**src/rtl/core_types_pkg.sv**
```systemverilog
// Shared core sizes plus the revert controller's FSM state type.
package core_types_pkg;

    localparam int unsigned ROB_ENTRIES = 64;

    typedef logic [5:0] ROB_index_t;
    typedef logic [4:0] arch_reg_tag_t;
    typedef logic [6:0] phys_reg_tag_t;
    typedef logic [2:0] checkpoint_column_t;

    typedef enum logic [1:0] {
        IDLE,
        RESTORE,
        WALK,
        DONE
    } revert_ctrl_state_t;

endpackage

```
**src/rtl/phys_reg_revert_controller.sv**
```systemverilog
// Map-table recovery initiator: checkpoint restore first, else ROB back-walk with reverts.
// Optional saturating statistics counters under PHYS_REG_REVERT_STATS_EN.
module phys_reg_revert_controller
    import core_types_pkg::*;
#(
    parameter bit SKIP_ARCH_REG_ZERO = 1'b1
) (
    input  logic               CLK,
    input  logic               nRST,
    output logic               DUT_error,
    input  logic               mispredict_valid,
    output logic               mispredict_ready,
    input  ROB_index_t         mispredict_ROB_index,
    input  logic               mispredict_checkpoint_valid,
    input  checkpoint_column_t mispredict_checkpoint_column,
    input  ROB_index_t         ROB_tail_index,
    output logic               restore_checkpoint_valid,
    output logic               restore_checkpoint_speculate_failed,
    output ROB_index_t         restore_checkpoint_ROB_index,
    output checkpoint_column_t restore_checkpoint_safe_column,
    input  logic               restore_checkpoint_success,
    output logic               revert_valid,
    output arch_reg_tag_t      revert_dest_arch_reg_tag,
    output phys_reg_tag_t      revert_safe_dest_phys_reg_tag,
    output phys_reg_tag_t      revert_speculated_dest_phys_reg_tag,
    output ROB_index_t         ROB_read_index,
    input  logic               ROB_read_writes_reg,
    input  arch_reg_tag_t      ROB_read_dest_arch_reg_tag,
    input  phys_reg_tag_t      ROB_read_safe_dest_phys_reg_tag,
    input  phys_reg_tag_t      ROB_read_speculated_dest_phys_reg_tag,
    output logic               busy,
    output logic               revert_done
`ifdef PHYS_REG_REVERT_STATS_EN
    ,
    output logic [15:0]        stat_restore_hits,
    output logic [15:0]        stat_restore_misses,
    output logic [15:0]        stat_reverts_issued
`endif
);

    revert_ctrl_state_t state;
    ROB_index_t         walk_index;
    ROB_index_t         mp_index;
    ROB_index_t         tail_m1;
    checkpoint_column_t mp_column;
    logic               mp_cp_valid;

    logic walk_stop;
    logic restore_on;
    logic revert_fire;

    always_ff @(posedge CLK or negedge nRST) begin
        if (!nRST) begin
            state       <= IDLE;
            walk_index  <= '0;
            mp_index    <= '0;
            tail_m1     <= '0;
            mp_column   <= '0;
            mp_cp_valid <= 1'b0;
            DUT_error   <= 1'b0;
        end else begin
            // A request outside IDLE is a protocol violation and is otherwise ignored.
            if (mispredict_valid && state != IDLE) begin
                DUT_error <= 1'b1;
            end
            case (state)
                IDLE: begin
                    if (mispredict_valid) begin
                        mp_index    <= mispredict_ROB_index;
                        mp_column   <= mispredict_checkpoint_column;
                        mp_cp_valid <= mispredict_checkpoint_valid;
                        tail_m1     <= ROB_tail_index - ROB_index_t'(1);
                        if (mispredict_checkpoint_valid) begin
                            state <= RESTORE;
                        end else begin
                            walk_index <= ROB_tail_index - ROB_index_t'(1);
                            state      <= WALK;
                        end
                    end
                end
                RESTORE: begin
                    if (restore_checkpoint_success) begin
                        state <= DONE;
                    end else begin
                        walk_index <= tail_m1;
                        state      <= WALK;
                    end
                end
                WALK: begin
                    if (walk_stop) begin
                        state <= DONE;
                    end else begin
                        walk_index <= walk_index - ROB_index_t'(1);
                    end
                end
                DONE: begin
                    state <= IDLE;
                end
                default: begin
                    state <= IDLE;
                end
            endcase
        end
    end

    assign walk_stop   = (walk_index == mp_index);
    assign restore_on  = (state == RESTORE) && mp_cp_valid;
    assign revert_fire = (state == WALK) && !walk_stop && ROB_read_writes_reg &&
                         !(SKIP_ARCH_REG_ZERO && (ROB_read_dest_arch_reg_tag == '0));

    assign mispredict_ready = (state == IDLE);
    assign busy             = (state != IDLE);
    assign revert_done      = (state == DONE);
    assign ROB_read_index   = walk_index;

    // The restore path only ever signals a failed speculation; clears belong to commit.
    assign restore_checkpoint_valid            = restore_on;
    assign restore_checkpoint_speculate_failed = restore_on;
    assign restore_checkpoint_ROB_index        = restore_on ? mp_index  : '0;
    assign restore_checkpoint_safe_column      = restore_on ? mp_column : '0;

    assign revert_valid                        = revert_fire;
    assign revert_dest_arch_reg_tag            = revert_fire ? ROB_read_dest_arch_reg_tag : '0;
    assign revert_safe_dest_phys_reg_tag       = revert_fire ? ROB_read_safe_dest_phys_reg_tag : '0;
    assign revert_speculated_dest_phys_reg_tag = revert_fire ? ROB_read_speculated_dest_phys_reg_tag : '0;

`ifdef PHYS_REG_REVERT_STATS_EN
    always_ff @(posedge CLK or negedge nRST) begin
        if (!nRST) begin
            stat_restore_hits   <= '0;
            stat_restore_misses <= '0;
            stat_reverts_issued <= '0;
        end else begin
            if (restore_on && restore_checkpoint_success && stat_restore_hits != '1) begin
                stat_restore_hits <= stat_restore_hits + 16'd1;
            end
            if (restore_on && !restore_checkpoint_success && stat_restore_misses != '1) begin
                stat_restore_misses <= stat_restore_misses + 16'd1;
            end
            if (revert_fire && stat_reverts_issued != '1) begin
                stat_reverts_issued <= stat_reverts_issued + 16'd1;
            end
        end
    end
`endif

endmodule

```
**config.mk**
```make
export PLATFORM = asap7
export DESIGN_NAME = phys_reg_revert_controller
export DESIGN_NICKNAME = d
export VERILOG_FILES = /design/src/rtl/core_types_pkg.sv /design/src/rtl/phys_reg_revert_controller.sv
export SDC_FILE = /design/constraint.sdc
export NUM_CORES = 1
export LEC_CHECK = 0
export BUFFER_PORTS_ARGS = -buffer_cell BUFx2_ASAP7_75t_R
export CAP_MARGIN = 20
export CORE_MARGIN = 1
export CORE_UTILIZATION = 45
export CORNER = BC
export CTS_CLUSTER_DIAMETER = 50
export DETAILED_ROUTE_END_ITERATION = 6
export GPL_TIMING_DRIVEN = 0
export PLACE_DENSITY = 0.75
export SYNTH_ARGS = -nofsm -noshare
export SYNTH_HDL_FRONTEND = slang
export SYNTH_SLANG_ARGS = --single-unit
```
**constraint.sdc**
```tcl
# times in ps, capacitances in fF
create_clock -name CLK -period 230 [get_ports CLK]
set_input_delay 23 -clock CLK [delete_from_list [all_inputs] [get_ports CLK]]
set_output_delay 23 -clock CLK [all_outputs]
set_load 1 [all_outputs]
```
==> impl_results.md <==
* Synthesis-to-finish area growth at 42.0%
* Vias at 2249
* Final slew viol count at 0
* DR WL/cell at around 1.6 µm
* Worst-Skew Late Latency at 37 ps
* CTS Buf Count at 3
* Lkg Pwr at a little under 20 nW
* Synth cell types at 29
* CTS tree: done
* Worst reg2reg startpoint: ROB_read_index[2]
* Max Fclk at about 4.0 GHz
* Buf/Inv on CP at 2
* Initial core utilization at a little under half
* Mapped Area at 25.1 µm²
* Die X at about 9.5 µm
* Final worst slack at -18.1 ps
* Global-route wire length before repair at just under 1 mm
* R2r endpoint: ROB_read_index[0]
* Critical Path AT at approximately 230 ps
* Fin util at about 66%
* Pin slew with the least headroom to its limit at approximately 84 ps
* WP data required at 207 ps
* Number of global-route vias before repair at between 2000 and 2500
* Clock Sinks at 25
* P per Cell Area at around 34000 nW/µm²
* DRT iter0 DRCs at 37
* Status: finished with violations
* Delay-heaviest family, CP: simple AND/OR/NAND/NOR gates
* Rel. slew slack at between 70% and 80%
* CTS clk-pin slew, worst paths at between 30 and 40 ps
* Dpl ws at ~4.8 ps
* Max rail drop VDD at 7.41 mV
* Worst Setup EP: revert_safe_dest_phys_reg_tag[1]
* CTS Buffer Depth at 2
* Final min period at between 200 and 250 ps
* Critical-path cell list: XOR2x2, AO221x1, OR3x1, AND3x2, BUFx3, AND3x1, BUFx2
* Setup crit start kind: flip-flop
* Unrepaired setup endpoints after global routing: true
* Tot Pwr at about 1.2 mW
* Flop-to-flop setup slack at 27 ps
* Die area at between 80 and 90 µm²
* Root Driver: BUFx2
* Detailed-route vias per instance at 6.00
* Post-synthesis sequential area ratio at between 30% and 40%
* DRT antenna net count at 0
* Largest net degree at the start of global routing at 26
* Input/output buffers at 79
* Final setup viols at 20
* Core area at about 54 µm²
* Worst setup path start: mp_index[4]
* Fin. Hold Viols at 0
* RD Place Congestion at 0.545
* Gr ovfl total at 0
* Failing checks: setup timing
* Floorplan row count at 27
* # diodes at 0
* Worst path depth at 7
* Max-cap violation count at 0
* Layout cell share with drive strength beyond 1 at a little under half
* GRT Total Usage at 8.37%
* Layout Nets at about 360
* CP Class: reg -> out
* Final hold slack at around 2.5 ps
* Slowest-stage cell, CP: DFFASRHQNx1
* Clock Skew at 3.51 ps
* Critical path fanouts, max at 5
* Final period util at 108%
* Slowest Stage Delay on Critical Path at between 50 and 60 ps
* Vert. Die Dim at 9.47 µm
* I/O pin count at 81
* H-tree Lvls at 1
* Ys Warns at 1
* Final wirelength at around 600 µm
* Post-route DRC violation count at 0
* Yosys reg bits at 25
* Post-Syn Area per Cell at 0.129 µm²
* DP Wirelength at 474 µm
* Crit. End Element: output port
* HP Class: in -> async
* Drt pass-1 iters at 3
* Synth Instances at roughly 200
* Depth of the most critical reg-to-reg path at 5
Yosys cell counts:
| cell | number | area [µm²] |
|---|---|---|
| OR3x1 | 6 | 0.525 |
| OR4x1 | 1 | 0.102 |
| OR2x2 | 3 | 0.262 |
| TIEHIx1 | 1 | 0.0437 |
| INVx1 | 17 | 0.744 |
| OA21x2 | 5 | 0.510 |
| AO221x1 | 3 | 0.437 |
| AND2x2 | 14 | 1.22 |
| OR5x1 | 2 | 0.233 |
| AO22x1 | 1 | 0.131 |
| AO21x2 | 1 | 0.102 |
| XNOR2x2 | 4 | 0.642 |
| AOI21x1 | 5 | 0.583 |
| DFFASRHQNx1 | 25 | 9.48 |
| BUFx3 | 3 | 0.262 |
| OA211x2 | 6 | 0.700 |
| XOR2x2 | 3 | 0.481 |
| OR4x2 | 1 | 0.117 |
| AO32x1 | 1 | 0.117 |
| AO21x1 | 19 | 1.66 |
| OAI22x1 | 4 | 0.583 |
| OAI21x1 | 4 | 0.467 |
| BUFx2 | 8 | 0.583 |
| NAND2x1 | 15 | 1.31 |
| AND3x1 | 22 | 1.92 |
| INVx2 | 1 | 0.0583 |
| NAND3x1 | 1 | 0.160 |
| NOR2x1 | 18 | 1.57 |
| AND4x1 | 1 | 0.102 |
final cells by class:
cell class / instances / area [µm²]
buffer: 11 / 1.01
inverter: 18 / 0.831
sequential: 25 / 9.48
timing repair buffer: 98 / 7.28
tap: 54 / 1.57
multi-input combinational: 140 / 14.0
fill: 315 / 18.3
tie: 25 / 1.09
clock buffer: 4 / 0.452
layout by cell type (no fill, tap or decap), types with 13 or more instances in the layout:
master and instances:
TIEHIx1 25, AO21x1 19, BUFx2 97, DFFASRHQNx1 25, NOR2x1 18, INVx1 16, NAND2x1 15, AND3x1 21
BUFx3 13, AND2x2 14
how the worst min path moves through the flow:
| stage | startpoint | slack, ps | endpoint | cells after the start |
|---|---|---|---|---|
| floorplan | nRST | 6 | DUT_error | 0 |
| global placement | nRST | 38 | mp_index[4] | 1 |
| detailed placement | nRST | 38 | mp_index[3] | 1 |
| CTS | mispredict_valid | 2 | DUT_error | 2 |
| global route | mispredict_valid | 0.8 | DUT_error | 2 |
| finish | nRST | 2 | mp_index[3] | 2 |
flip-flops by register name (all words and copies together), names as in the netlist:
name,flops
mp_cp_valid,1
state,2
mp_column,3
tail_m1,6
DUT_error,1
mp_index,6
ROB_read_index,6
routing by layer:
metal / share of wire [%] / wire length [µm] / global-route usage, %
M7: 0 / 0 / 0
M6: 0 / 0 / 0
M5: 8.0 / 48 / 4.25
M4: 9.7 / 58 / 2.08
M3: 47 / 279 / 16.4
M2: 36 / 213 / 18.2
what timing repair did:
item                       CTS  global route
setup buffers                7             1
resized for setup            6             5
setup endpoints to repair   31            21
hold endpoints to repair    33             0
gates cloned                 2             0
hold buffers                 9             0
pin swaps                    1             0
cell families (layout without fill, tap and decap cells):
kind of cell    count (synthesis)  after routing  synth area share, %
other cells                     1             25                0.174
compound gates                 49             49                 21.1
buf+inv                        29            131                 6.56
flops                          25             25                 37.7
simple gates                   84             84                 30.0
xor+xnor                        7              7                 4.47
power by group:
group,switching [mW],total (mW),internal [mW]
registers,0.0652,0.344,0.278
logic,0.362,0.779,0.417
clock network,0.0515,0.0991,0.0475
stage by stage:
step / instance area, µm² / std cells / setup TNS, ps
after detailed placement: 33.5 / 352 / 0
after CTS: 35.5 / 374 / -372
after global placement: 33.5 / 352 / 0
after floorplan: 26.2 / 219 / 0
after global routing: 35.7 / 375 / -485
final: 35.7 / 375 / -354
No activity file was read; power rests on OpenSTA's default activity.
